### src/rtl/edge_pixel_writer.sv
// Packs the processed 8-bit pixel stream four pixels per 32-bit word, queues
// the words in a small FIFO and writes them to the frame buffer through an
// Avalon-MM write master. Reports busy, done and a sticky overflow flag.
module edge_pixel_writer #(
  parameter int IMG_X_SIZE = 100,
  parameter int IMG_Y_SIZE = 100,
  parameter int FIFO_DEPTH = 8
) (
  input  logic        clk_i,
  input  logic        rst_i,
  input  logic        start_i,
  input  logic [31:0] base_addr_i,
  input  logic [7:0]  pixel_i,
  input  logic        pixel_valid_i,
  output logic [31:0] avm_address_o,
  output logic        avm_write_o,
  output logic [31:0] avm_writedata_o,
  output logic [3:0]  avm_byteenable_o,
  input  logic        avm_waitrequest_i,
  output logic        busy_o,
  output logic        done_o,
  output logic        overflow_o
);

  localparam int N  = IMG_X_SIZE * IMG_Y_SIZE;
  localparam int CW = $clog2(N + 1);
  localparam int AW = $clog2(FIFO_DEPTH);
  localparam logic [CW-1:0] LAST_PIX = CW'(N - 1);
  localparam logic [AW:0]   DEPTH_C  = (AW + 1)'(FIFO_DEPTH);

  typedef enum logic [1:0] {IDLE, RUN, DRAIN} state_t;

  state_t        state_q, state_d;
  logic [31:0]   base_q;
  logic [CW-1:0] pix_cnt_q;
  logic [CW-1:0] word_idx_q;
  logic [31:0]   pack_data_q;
  logic [3:0]    pack_be_q;
  logic          overflow_q;

  logic [AW-1:0] wr_ptr_q, rd_ptr_q;
  logic [AW:0]   count_q;
  logic [31:0]   mem_addr_q [FIFO_DEPTH];
  logic [31:0]   mem_data_q [FIFO_DEPTH];
  logic [3:0]    mem_be_q   [FIFO_DEPTH];

  logic        pix_accept, last_pix, push, push_ok, pop, drop;
  logic        fifo_empty, fifo_full, start_ok;
  logic [1:0]  lane;
  logic [31:0] merged_data, push_addr;
  logic [3:0]  merged_be;

  assign start_ok   = (state_q == IDLE) && start_i;
  assign pix_accept = (state_q == RUN) && pixel_valid_i;
  assign lane       = pix_cnt_q[1:0];
  assign last_pix   = (pix_cnt_q == LAST_PIX);
  // A word leaves the packer when lane 3 fills or the frame's last pixel lands.
  assign push       = pix_accept && ((lane == 2'd3) || last_pix);
  assign fifo_empty = (count_q == '0);
  assign fifo_full  = (count_q == DEPTH_C);
  assign pop        = !fifo_empty && !avm_waitrequest_i;
  // A full FIFO still takes the word if the head leaves in the same cycle.
  assign push_ok    = push && (!fifo_full || pop);
  assign drop       = push && fifo_full && !pop;
  assign push_addr  = base_q + (32'(word_idx_q) << 2);

  // Packing register contents including the pixel arriving this cycle.
  for (genvar gi = 0; gi < 4; gi++) begin : g_lane
    assign merged_data[8*gi +: 8] = (lane == 2'(gi)) ? pixel_i : pack_data_q[8*gi +: 8];
    assign merged_be[gi]          = pack_be_q[gi] | (lane == 2'(gi));
  end

  // Next-state and status decode; done is the single DRAIN cycle with an empty FIFO.
  always_comb begin
    state_d = state_q;
    busy_o  = 1'b0;
    done_o  = 1'b0;
    unique case (state_q)
      IDLE: if (start_i) state_d = RUN;
      RUN: begin
        busy_o = 1'b1;
        if (pix_accept && last_pix) state_d = DRAIN;
      end
      DRAIN: begin
        if (fifo_empty) begin
          done_o  = 1'b1;
          state_d = IDLE;
        end else begin
          busy_o = 1'b1;
        end
      end
      default: state_d = IDLE;
    endcase
  end

  // FSM state register.
  always_ff @(posedge clk_i or negedge rst_i) begin
    if (!rst_i) state_q <= IDLE;
    else        state_q <= state_d;
  end

  // Frame bookkeeping and packer; word_idx advances even for dropped words.
  always_ff @(posedge clk_i or negedge rst_i) begin
    if (!rst_i) begin
      base_q      <= '0;
      pix_cnt_q   <= '0;
      word_idx_q  <= '0;
      pack_data_q <= '0;
      pack_be_q   <= '0;
      overflow_q  <= 1'b0;
    end else begin
      if (start_ok) begin
        base_q      <= base_addr_i;
        pix_cnt_q   <= '0;
        word_idx_q  <= '0;
        pack_data_q <= '0;
        pack_be_q   <= '0;
        overflow_q  <= 1'b0;
      end else if (pix_accept) begin
        pix_cnt_q <= pix_cnt_q + 1'b1;
        if (push) begin
          pack_data_q <= '0;
          pack_be_q   <= '0;
          word_idx_q  <= word_idx_q + 1'b1;
        end else begin
          pack_data_q <= merged_data;
          pack_be_q   <= merged_be;
        end
      end
      if (drop) overflow_q <= 1'b1;
    end
  end

  // FIFO pointers and occupancy.
  always_ff @(posedge clk_i or negedge rst_i) begin
    if (!rst_i) begin
      wr_ptr_q <= '0;
      rd_ptr_q <= '0;
      count_q  <= '0;
    end else begin
      if (push_ok) wr_ptr_q <= wr_ptr_q + 1'b1;
      if (pop)     rd_ptr_q <= rd_ptr_q + 1'b1;
      if (push_ok && !pop)      count_q <= count_q + 1'b1;
      else if (!push_ok && pop) count_q <= count_q - 1'b1;
    end
  end

  // FIFO storage; contents are meaningless while the slot is not occupied.
  always_ff @(posedge clk_i) begin
    if (push_ok) begin
      mem_addr_q[wr_ptr_q] <= push_addr;
      mem_data_q[wr_ptr_q] <= merged_data;
      mem_be_q[wr_ptr_q]   <= merged_be;
    end
  end

  // Head entry drives the bus; held while the slave stalls, zero when idle.
  assign avm_write_o      = !fifo_empty;
  assign avm_address_o    = fifo_empty ? 32'h0 : mem_addr_q[rd_ptr_q];
  assign avm_writedata_o  = fifo_empty ? 32'h0 : mem_data_q[rd_ptr_q];
  assign avm_byteenable_o = fifo_empty ? 4'h0  : mem_be_q[rd_ptr_q];
  assign overflow_o       = overflow_q;

endmodule
### config.mk
export PLATFORM = asap7
export DESIGN_NAME = edge_pixel_writer
export DESIGN_NICKNAME = d
export VERILOG_FILES = /design/src/rtl/edge_pixel_writer.sv
export SDC_FILE = /design/constraint.sdc
export NUM_CORES = 1
export LEC_CHECK = 0
export ABC_AREA = 1
export BUFFER_PORTS_ARGS = -buffer_cell BUFx4_ASAP7_75t_R
export CAP_MARGIN = 30
export CORE_MARGIN = 1
export CORE_UTILIZATION = 45
export CORNER = BC
export DETAILED_ROUTE_END_ITERATION = 10
export PLACE_DENSITY_LB_ADDON = 0.12
export SYNTH_ARGS = -nofsm -noshare
export SYNTH_HDL_FRONTEND = slang
export SYNTH_SLANG_ARGS = --single-unit
### constraint.sdc
# times in ps, capacitances in fF
create_clock -name clk_i -period 300 [get_ports clk_i]
set_input_delay 60 -clock clk_i [delete_from_list [all_inputs] [get_ports clk_i]]
set_output_delay 60 -clock clk_i [all_outputs]
set_load 1 [all_outputs]
* Word-level counts from Yosys, hierarchy flattened
Memory sizes are Yosys's and may differ from the RTL's. Cells that the tools add are included.
Operators by class: muxes and demuxes 32, add/sub/neg operators 7, bitwise logic cells 4, reduce and logical (&&, ||, !) cells 26, equality and inequality tests 10
Operators by type and width (number):
- $mux W32 | 5
- $mux W14 | 5
- $add A32 B16 Y32 | 1
- $mux W8 | 4
- $add A14 B1 Y14 const B | 2
- $mux W4 | 6
- $eq A14 B14 Y1 const B | 1
- $logic_and A1 B1 Y1 | 10
- $reduce_bool A2 Y1 | 4
- $mux W1 | 7
- $add A3 B1 Y3 const B | 2
- $eq A2 B2 Y1 const B | 3
- $mux W2 | 3
- $pmux W2 S3 | 1
- $logic_not A1 Y1 | 5
- $add A4 B1 Y4 const B | 1
- $eq A2 B1 Y1 const B | 2
- $eq A4 B4 Y1 const B | 1
- $logic_not A2 Y1 | 2
- $logic_not A4 Y1 | 1
- $ne A2 B2 Y1 const B | 2
- $or A1 B1 Y1 | 4
- $sub A4 B1 Y4 const B | 1
- $reduce_and A3 Y1 | 1
- 4 further kinds | 5
Word-level totals: memories kept 3, output and inout bits 72, memory bits (writable) 544, register bits after elaboration 109, bits of input ports 45, word-level logic and storage cells 92
Memory list:
- mem_addr_q | depth 8, width 32, rd ports 1, clocked after Yosys merged registers in 0, write ports 1, RTL line 43 | logic [31:0] mem_addr_q [FIFO_DEPTH];
- mem_data_q | depth 8, width 32, rd ports 1, clocked after Yosys merged registers in 0, write ports 1, RTL line 44 | logic [31:0] mem_data_q [FIFO_DEPTH];
- mem_be_q | depth 8, width 4, rd ports 1, clocked after Yosys merged registers in 0, write ports 1, RTL line 45 | logic [3:0] mem_be_q [FIFO_DEPTH];

* Depth between registers and ports, before layout
Gate-level depths: netlist (run 1).
depth after elaboration 9, mapped depth 12, mapped depth without buffers 12

* Least setup slack after synthesis (run 1)
Ideal clock, no wire load.
path type input to register, from input port avm_waitrequest_i, to register count_q[3], setup slack 9.9 ps, arrival time 275.4 ps, stages 11, buffers on the path 0, required time 285.3 ps, library setup time 14.7 ps, cell sequence INVx1 -> OR5x1 -> NAND2x2 -> INVx3 -> NAND2x1 -> FAx1 -> INVx1 -> FAx1 -> OA21x2 -> AO21x1 -> XOR2x2
On the way: cells in the longest elaborated chain, start to end 7, elaborated cells between the ends (all ways) 10, classes of those cells 1 x mux; 9 x reduce/logical
Ends and longest elaborated chain:
- start, declared | RTL line 19 | input logic avm_waitrequest_i,
- $logic_not A1 Y1 (*) | RTL line 61 | assign pop = !fifo_empty && !avm_waitrequest_i;
- $logic_and A1 B1 Y1 (*) | RTL line 61
- $logic_or A1 B1 Y1 | RTL line 63 | assign push_ok = push && (!fifo_full || pop);
- $logic_and A1 B1 Y1 | RTL line 63
- $logic_not A1 Y1 | RTL line 144 | else if (!push_ok && pop) count_q <= count_q - 1'b1;
- $logic_and A1 B1 Y1 | RTL line 144
- $reduce_bool A2 Y1 (no line)
- end signal, assigned | RTL line 143 | if (push_ok && !pop) count_q <= count_q + 1'b1;
- end signal, assigned | RTL line 144
- end, declared | RTL line 42 | logic [AW:0] count_q;
Mark *: on every way between the ends. The rest lies on a longest branch, timed or not. A chain may end at the register's enable or synchronous reset.

* Final worst setup path (run 1)
from register rd_ptr_q[1], to output port avm_address_o[30]
On the way: cells in the longest elaborated chain, start to end 2
Ends and longest elaborated chain:
- start, declared | RTL line 41 | logic [AW-1:0] wr_ptr_q, rd_ptr_q;
- start signal, assigned | RTL line 142 | if (pop) rd_ptr_q <= rd_ptr_q + 1'b1;
- $mem_v2 Z8 W32
- $mux W32 | RTL line 159 | assign avm_address_o = fifo_empty ? 32'h0 : mem_addr_q[rd_ptr_q];
- end, declared | RTL line 15 | output logic [31:0] avm_address_o,
No other way between the ends.

==> impl_metrics.env, run 1 <==
export IMPL_wl_per_cell_um=2.62
export IMPL_fin_crit_sh_pct=124
export IMPL_drtIter0Drc=610
export IMPL_wirelength_mm=11.2
export IMPL_synth_avg_cell_area_sq_um=0.126
export IMPL_gp_congestion=0.559
export IMPL_grt_pass1_wl_mm=16.4
export IMPL_cts_tree="done"
export IMPL_areaGrowthSynthToFinish_pct=11.2
export IMPL_synthArstFlopShare_pct=16.6
export IMPL_fin_worst_skew_ps=9.54
export IMPL_hold_viol_final=0
export IMPL_clock_latency_ps=77
export IMPL_antennaDiodeCount=0
export IMPL_clock_path_buffers=3
export IMPL_rsz0062_at_grt="yes"
export IMPL_nNetsFinal=3998
export IMPL_clockRootBuffer="BUFx8"
export IMPL_start_kind="flop"
export IMPL_drive_gt1_share_pct=18.5
export IMPL_drc_errors=0
export IMPL_max_slew_margin_rel_pct=35.9
export IMPL_drv_slew=0
export IMPL_initial_core_util_pct=45.3
export IMPL_viasPerCell=7.52
export IMPL_leakage_nw=323
export IMPL_path_clk_slew_ps=15
export IMPL_fmax_mhz=2690
export IMPL_coreArea_sq_um=1040
export IMPL_outcome="finished, violations left"
export IMPL_synth_distinct_cells=44
export IMPL_synth_cell_area_sq_um=470
export IMPL_die_y_um=34.3
export IMPL_placed_cells=4125
export IMPL_dieArea_sq_um=1180
export IMPL_path_class="reg2out"
export IMPL_layout_cells_non_filler=4275
export IMPL_tns_ps=-3395
export IMPL_cap_violations=0
export IMPL_numCtsBuffers=37
export IMPL_p_total_mw=17.0
export IMPL_dr_total_vias=32100
export IMPL_firstDrtPassIters=4
export IMPL_ant_nets=0
export IMPL_overflow=0
export IMPL_post_dp_hpwl_mm=7.31
export IMPL_grt_max_degree=72
export IMPL_cp_end_kind="output pin"
export IMPL_power_per_cell_area_nw_per_um2=32600
export IMPL_synth_top_flop_cell="DFFHQNx1"
export IMPL_finalWorstSetupSlack_ps=-71.5
export IMPL_worst_slew_pin_slew_ps=205
export IMPL_cts_sinks=652
export IMPL_path_max_fanout=71
export IMPL_die_width_um=34.3
export IMPL_finalSetupViolCount=68
export IMPL_row_count=119
export IMPL_io_pins=117
export IMPL_vdd_drop_max_v=0.0123
export IMPL_required_ps=240
export IMPL_min_period_ps=371
export IMPL_grt_pass1_vias=28000
export IMPL_ys_ff_latch=652
export IMPL_worstPathArrival_ps=311
export IMPL_portBuffers=116
export IMPL_grt_usage_pct=11.0
export IMPL_yosys_warnings=1
export IMPL_seq_area_frac_synth_pct=42.5
export IMPL_hold_path_class="in2reg"
export IMPL_synthCells=3720
export IMPL_cts_htree_levels=2
export IMPL_violations="negative setup slack"
## area by class of cell
cell class / instances / area [sq um]
fill: 5542 / 514
multi-input combinational: 2267 / 226
sequential: 652 / 200
timing repair buffer: 351 / 43.5
inverter: 533 / 23.6
clock buffer: 55 / 14.4
tap: 298 / 8.69
tie: 108 / 4.72
clock inverter: 11 / 1.15
## cell usage in the layout, fill, tap and decap left out, drive strengths merged, types with 90 or more instances in the layout
| cell type | netlist | routed |
|---|---|---|
| BUF | 267 | 406 |
| NOR2 | 551 | 551 |
| INV | 533 | 543 |
| TIEHI | 1 | 108 |
| NAND2 | 247 | 247 |
| OAI21 | 203 | 203 |
| AO221 | 116 | 116 |
| AND3 | 90 | 90 |
| AO21 | 668 | 668 |
| DFFASRHQN | 108 | 108 |
| DFFHQN | 544 | 544 |
## state kept, by name, indices dropped and copies added, names as in the netlist
signal and cells:
pack_be_q 3, mem_be_q 32, mem_data_q 256, pix_cnt_q 14, base_q 32, word_idx_q 14, mem_addr_q 256, count_q 4
pack_data_q 32, rd_ptr_q 3, state_q 2, wr_ptr_q 3, overflow_o 1
## metrics by stage
stage	setup slack (ps)	cell area, sq um	hold slack, ps	utilization (%)
6_report	-71.5	522	8.54	50.4
5_1_grt	-78.5	522	2.50	50.4
4_1_cts	-54.9	519	1.38	50.1
3_5_place_dp	6.20	492	33.6	47.5
3_3_place_gp	7.45	492	33.8	47.5
2_1_floorplan	9.91	474	32.4	-
## layer usage
layer,global-route usage [%],vias to the layer above,routed length (um)
M6,0,0,1
M3,22.5,1565,5440
M4,1.91,151,903
M7,0,-,0
M5,1.41,2,181
M1,-,12400,-
M2,27.6,18000,4650
## worst paths after layout
check,startpoint,end,slack [ps],cells after the start
setup / recovery,rd_ptr_q[1]$_DFFE_PN0P_,avm_address_o[30],-71,5
hold / removal,base_addr_i[0],base_q[0]$_DFFE_PN0P_,9,2
setup reg to reg,count_q[0]$_DFFE_PN0P_,count_q[3]$_DFFE_PN0P_,10,11
hold reg to reg,mem_be_q[7][3]$_DFFE_PP_,mem_be_q[7][3]$_DFFE_PP_,34,1
max in group asynchronous,rst_i,pack_data_q[21]$_DFFE_PN0P_,205,4
min in group asynchronous,rst_i,base_q[20]$_DFFE_PN0P_,10,3
## Yosys cell counts, drive strengths merged, types with 4 or more instances
library cell / n / share of area [%]
NOR2: 551 / 10
AOI221: 11 / 0.48
OR4: 6 / 0.13
NOR3: 4 / 0.14
NAND2: 247 / 5.0
AND2: 89 / 1.7
AO32: 28 / 0.70
OR2: 4 / 0.075
MAJ: 6 / 0.17
AO21: 668 / 12
INV: 533 / 5.0
AND3: 90 / 1.7
XNOR2: 14 / 0.48
DFFHQN: 544 / 34
OA211: 10 / 0.25
DFFASRHQN: 108 / 8.7
AND4: 4 / 0.087
BUF: 267 / 4.6
NAND3: 7 / 0.24
OAI21: 203 / 5.0
OA21: 79 / 1.7
AOI21: 76 / 1.9
AO221: 116 / 3.6
XOR2: 39 / 1.3
## report_power, final
part | internal (mW) | switching (mW)
registers | 5.45 | 0.691
clock network | 1.35 | 1.22
logic | 4.16 | 4.15
total | 11.0 | 6.07
## what timing repair did
action,in CTS,in global routing
endpoints found under the hold margin,52,0
endpoints found under the setup margin,71,72
hold buffers,34,0
setup buffers,21,15
gates cloned,12,8
gates resized for setup,150,53
pin swaps,33,51
## logic make-up after synthesis
| kind of cell | after synthesis | synth area share (%) |
|---|---|---|
| compound gates | 1199 | 26.4 |
| simple gates | 1006 | 19.4 |
| buf+inv | 800 | 9.60 |
| flops | 652 | 42.5 |
| xor+xnor | 53 | 1.81 |
| fa+ha+maj | 9 | 0.298 |
| other cells | 1 | 0.00931 |
## critical path: stages (launching register included)
cell and delay (ps):
DFFASRHQNx1 46, BUFx6f 18, BUFx10 19, AO221x1 50, AND3x2 25, BUFx4f 14
Power figures use the tool's default switching activity.
==> run 2: changes to the inputs <==
Settings changed: CTS_BUF_LIST from default to BUFx8_ASAP7_75t_R.
==> impl_metrics.env, run 2 (synthesized netlist as in run 1, its figures left out) <==
export IMPL_path_class="reg2out"
export IMPL_fmax_mhz=2910
export IMPL_viasPerCell=7.50
export IMPL_cts_tree="done"
export IMPL_max_slew_margin_rel_pct=35.4
export IMPL_regToRegEndpoint="count_q[3]$_DFFE_PN0P_"
export IMPL_leakage_nw=328
export IMPL_fin_worst_skew_ps=5.33
export IMPL_hold_viol_final=0
export IMPL_wirelength_mm=11.4
export IMPL_violations="negative setup slack"
export IMPL_numCtsBuffers=79
export IMPL_areaGrowthSynthToFinish_pct=12.8
export IMPL_io_pins=117
export IMPL_path_max_fanout=6
export IMPL_min_period_ps=344
export IMPL_ant_nets=0
export IMPL_p_switching_mw=6.14
export IMPL_row_count=119
export IMPL_final_common_cell="AO21x1"
export IMPL_vdd_drop_max_v=0.0136
export IMPL_grt_max_degree=72
export IMPL_start_kind="flop"
export IMPL_finalWorstSetupSlack_ps=-44.1
export IMPL_required_ps=240
export IMPL_clock_latency_ps=71
export IMPL_coreArea_sq_um=1040
export IMPL_drive_gt1_share_pct=19.7
export IMPL_p_seq_share_pct=35.3
export IMPL_dr_total_vias=32700
export IMPL_grt_pass1_wl_mm=16.6
export IMPL_hold_path_class="in2async"
export IMPL_die_width_um=34.3
export IMPL_firstDrtPassIters=5
export IMPL_cp_slowest_stage_delay_ps=43
export IMPL_finalSetupViolCount=69
export IMPL_rsz0062_at_grt="yes"
export IMPL_crit_family="buffers and inverters"
export IMPL_clock_path_buffers=3
export IMPL_drtIter0Drc=720
export IMPL_endpoint="avm_address_o[0]"
export IMPL_cts_sinks=652
export IMPL_crit_slowest_cell="DFFASRHQNx1"
export IMPL_overflow=0
export IMPL_tns_ps=-2551
export IMPL_layout_cells_non_filler=4364
export IMPL_drt_m2_wl_mm=4.70
export IMPL_wl_per_cell_um=2.60
export IMPL_rrSetupSlack_ps=15
export IMPL_worstPathArrival_ps=284
export IMPL_portBuffers=116
export IMPL_worstSetupPathDepth=9
export IMPL_nNetsFinal=4051
export IMPL_routed_wl_m3_mm=5.49
export IMPL_rr_worst_depth=12
export IMPL_switching_share_pct=35.2
export IMPL_preCtsSetupSlack_ps=6.20
export IMPL_initial_core_util_pct=45.3
export IMPL_grt_pass1_vias=28600
export IMPL_top_regs="mem_addr_q: 256 flops, mem_data_q: 256 flops"
export IMPL_drv_slew=0
export IMPL_startpoint="rd_ptr_q[0]$_DFFE_PN0P_"
export IMPL_clockRootBuffer="BUFx8"
export IMPL_worst_slew_pin_slew_ps=207
export IMPL_gp_congestion=0.559
export IMPL_placed_cells=4125
export IMPL_die_y_um=34.3
export IMPL_dieArea_sq_um=1180
export IMPL_crit_chain="BUFx3 > BUFx6f > NOR2x2 > BUFx12f > BUFx12f > AO21x1 > AO221x1 > AND3x4 > BUFx6f"
export IMPL_wl_m4_um=954
export IMPL_internal_power_mw=11.3
export IMPL_outcome="finished, violations left"
export IMPL_cts_htree_levels=3
export IMPL_crit_buf_inv=5
export IMPL_fin_util_pct=51.2
export IMPL_cap_violations=0
export IMPL_power_per_cell_area_nw_per_um2=32900
export IMPL_cp_end_kind="output pin"
export IMPL_combPwrFrac_pct=48.9
export IMPL_worstReg2RegStart="count_q[3]$_DFFE_PN0P_"
export IMPL_grt_usage_pct=11.2
export IMPL_post_dp_hpwl_mm=7.31
export IMPL_drc_errors=0
export IMPL_antennaDiodeCount=0
export IMPL_clkPwrFrac_pct=15.8
export IMPL_layout_common_cells="AO21x1, INVx1, DFFHQNx1, NOR2x1, NAND2x1"
export IMPL_fin_crit_sh_pct=115
export IMPL_path_clk_slew_ps=12
[run 2: cell type report]
| cell class | count | area (sq um) |
|---|---|---|
| clock buffers | 99 | 17.3 |
| multi-input cells | 2267 | 227 |
| tie cells | 108 | 4.72 |
| flip-flops and latches | 652 | 200 |
| inverters | 533 | 23.7 |
| repair buffers | 362 | 46.6 |
| well taps | 298 | 8.69 |
| clock inverters | 45 | 2.22 |
| fillers | 5609 | 506 |
[run 2: worst min path at each step]
stage	from	end	slack, ps	cells after the start
final	rst_i	base_q[23]$_DFFE_PN0P_	7	2
after global routing	base_addr_i[27]	base_q[27]$_DFFE_PN0P_	3	2
after global placement	mem_be_q[4][3]$_DFFE_PP_	mem_be_q[4][3]$_DFFE_PP_	34	1
after detailed placement	mem_be_q[4][3]$_DFFE_PP_	mem_be_q[4][3]$_DFFE_PP_	34	1
after CTS	base_addr_i[27]	base_q[27]$_DFFE_PN0P_	0.9	2
after floorplan	mem_be_q[0][3]$_DFFE_PP_	mem_be_q[0][3]$_DFFE_PP_	32	1
[run 2: power groups by stage]
stage	clock network [mW]	logic (mW)	registers (mW)
finish	2.76	8.53	6.16
detailed placement	0	7.57	6.26
CTS	2.78	8.17	6.15
floorplan	0	6.06	6.18
global route	2.88	8.91	6.22
global placement	0	7.55	6.27
[run 2: timing repair]
| action | in CTS | in global routing |
|---|---|---|
| gates resized for setup | 159 | 79 |
| endpoints found under the hold margin | 50 | 0 |
| endpoints found under the setup margin | 71 | 73 |
| pin swaps | 37 | 67 |
| gates cloned | 12 | 11 |
| setup buffers | 21 | 26 |
| hold buffers | 31 | 0 |
[run 2: per-layer routing]
layer | vias up | GRT usage (%) | share of wire, %
M7 | - | 0 | 0
M6 | 0 | 0 | 0
M5 | 0 | 1.72 | 2.0
M4 | 204 | 2.25 | 8.4
M3 | 1636 | 22.7 | 48
M2 | 18300 | 27.7 | 41
M1 | 12500 | - | -
[run 2: stage by stage]
step | instance area [sq um] | power (mW) | hold slack, ps
floorplan | 474 | 12.2 | 32.4
global placement | 492 | 13.8 | 33.8
detailed placement | 492 | 13.8 | 33.6
CTS | 523 | 17.1 | 0.943
global route | 530 | 18.0 | 2.86
finish | 530 | 17.4 | 6.57
==> run 3: changes to the inputs <==
Settings changed: SETUP_SLACK_MARGIN from default to 30.0.
==> impl_metrics.env, run 3 (synthesized netlist as in run 1, its figures left out) <==
export IMPL_outcome="finished, violations left"
export IMPL_violations="negative setup slack"
export IMPL_cp_end_kind="output pin"
export IMPL_gp_congestion=0.575
export IMPL_worstPathArrival_ps=290
export IMPL_post_dp_hpwl_mm=7.37
export IMPL_placed_cells=4125
export IMPL_drv_slew=0
export IMPL_regArea_sq_um=200
export IMPL_nFillCells=5551
export IMPL_min_period_ps=350
export IMPL_final_area_sq_um=540
export IMPL_start_kind="flop"
export IMPL_drtIter0Drc=785
export IMPL_drc_errors=0
export IMPL_drt_m2_wl_mm=4.97
export IMPL_grt_pass1_vias=28500
export IMPL_row_count=119
export IMPL_die_y_um=34.3
export IMPL_cts_tree="done"
export IMPL_fin_worst_skew_ps=5.41
export IMPL_path_class="reg2out"
export IMPL_whs_ps=7.15
export IMPL_grt_usage_pct=11.5
export IMPL_dpl_cell_area_sq_um=492
export IMPL_hold_path_class="in2async"
export IMPL_firstDrtPassIters=5
export IMPL_layout_common_cells="AO21x1, DFFHQNx1, INVx1, NOR2x1, NAND2x1"
export IMPL_wl_m4_um=973
export IMPL_dr_total_vias=33100
export IMPL_cts_sinks=652
export IMPL_drive_gt1_share_pct=21.5
export IMPL_antennaDiodeCount=0
export IMPL_io_pins=117
export IMPL_worstReg2RegStart="count_q[0]$_DFFE_PN0P_"
export IMPL_leakage_nw=341
export IMPL_fin_crit_sh_pct=117
export IMPL_cap_violations=0
export IMPL_final_common_cell="AO21x1"
export IMPL_fmax_mhz=2860
export IMPL_clockRootBuffer="BUFx8"
export IMPL_path_clk_slew_ps=12
export IMPL_numCtsBuffers=79
export IMPL_rsz0062_at_grt="yes"
export IMPL_vdd_drop_max_v=0.0121
export IMPL_portBuffers=116
export IMPL_areaGrowthSynthToFinish_pct=14.9
export IMPL_grt_max_degree=70
export IMPL_max_slew_margin_rel_pct=53.9
export IMPL_nNetsFinal=4111
export IMPL_overflow=0
export IMPL_required_ps=240
export IMPL_dieArea_sq_um=1180
export IMPL_top_regs="mem_addr_q: 256 flops, mem_data_q: 256 flops"
export IMPL_layout_cells_non_filler=4420
export IMPL_power_per_cell_area_nw_per_um2=32800
export IMPL_wl_per_cell_um=2.68
export IMPL_tns_ps=-2580
export IMPL_routed_wl_m3_mm=5.67
export IMPL_viasPerCell=7.49
export IMPL_finalSetupViolCount=68
export IMPL_cts_htree_levels=3
export IMPL_path_max_fanout=28
export IMPL_die_width_um=34.3
export IMPL_clock_path_buffers=3
export IMPL_wirelength_mm=11.9
export IMPL_preCtsSetupSlack_ps=5.78
export IMPL_ant_nets=0
export IMPL_finalWorstSetupSlack_ps=-49.7
export IMPL_multi_input_area_sq_um=228
export IMPL_clock_latency_ps=73
export IMPL_grt_pass1_wl_mm=17.0
export IMPL_hold_viol_final=0
export IMPL_coreArea_sq_um=1040
export IMPL_startpoint="rd_ptr_q[0]$_DFFE_PN0P_"
export IMPL_initial_core_util_pct=45.3
export IMPL_worst_slew_pin_slew_ps=147
run 3: cell count changes in the layout (fill, tap and decap cells not counted), sizes merged:
cell  change
BUF      +61
INV       -6
AND3      +1
run 3: path summary, 6_finish.rpt:
path	to	slack (ps)	cells past startpoint
worst max-delay path	avm_writedata_o[10]	-50	7
worst min-delay path	base_q[23]$_DFFE_PN0P_	7	2
worst max register to register	mem_addr_q[0][17]$_DFFE_PP_	9	11
worst min register to register	mem_be_q[4][3]$_DFFE_PP_	34	1
max in group asynchronous	pack_data_q[21]$_DFFE_PN0P_	209	3
min in group clk_i	base_q[3]$_DFFE_PN0P_	8	2
run 3: metrics by stage:
stage               total power, mW  utilization, %
floorplan                      12.2               -
global placement               13.8            47.5
detailed placement             13.8            47.5
CTS                            17.3            50.8
global route                   18.3            52.1
finish                         17.7            52.1
run 3: what timing repair did:
action | CTS | global route
hold buffers | 32 | 0
pin swaps | 68 | 81
gates cloned | 22 | 16
setup endpoints to repair | 71 | 125
endpoints found under the hold margin | 57 | 0
setup buffers | 29 | 56
gates resized for setup | 170 | 152
run 3: layout make-up:
type,instances,share of cell area [%]
Tap cell,298,1.61
Timing Repair Buffer,419,10.1
Timing Repair inverter,2,0.0405
Sequential cell,652,37.0
Inverter,533,4.44
Multi-Input combinational cell,2268,42.3
Clock inverter,37,0.346
Clock buffer,103,3.34
Tie cell,108,0.875
run 3: where the power goes:
group / internal (mW) / switching [mW]
logic: 4.45 / 4.28
clock network: 1.57 / 1.23
registers: 5.46 / 0.722
run 3: per-layer routing:
| layer | vias up | GRT usage (%) | share of wire, % |
|---|---|---|---|
| M2 | 18600 | 28.8 | 42 |
| M4 | 213 | 2.33 | 8.2 |
| M7 | - | 0 | 0 |
| M5 | 0 | 2.17 | 2.1 |
| M6 | 0 | 0 | 0 |
| M3 | 1665 | 22.9 | 48 |
| M1 | 12700 | - | - |
run 3: critical path, cell delays in order, from the launching register on:
cell and delay (ps):
DFFASRHQNx1 46, BUFx6f 22, NOR2x2 18, BUFx12f 18, BUFx12f 28, AO221x1 22, AND3x1 15, BUFx4 20
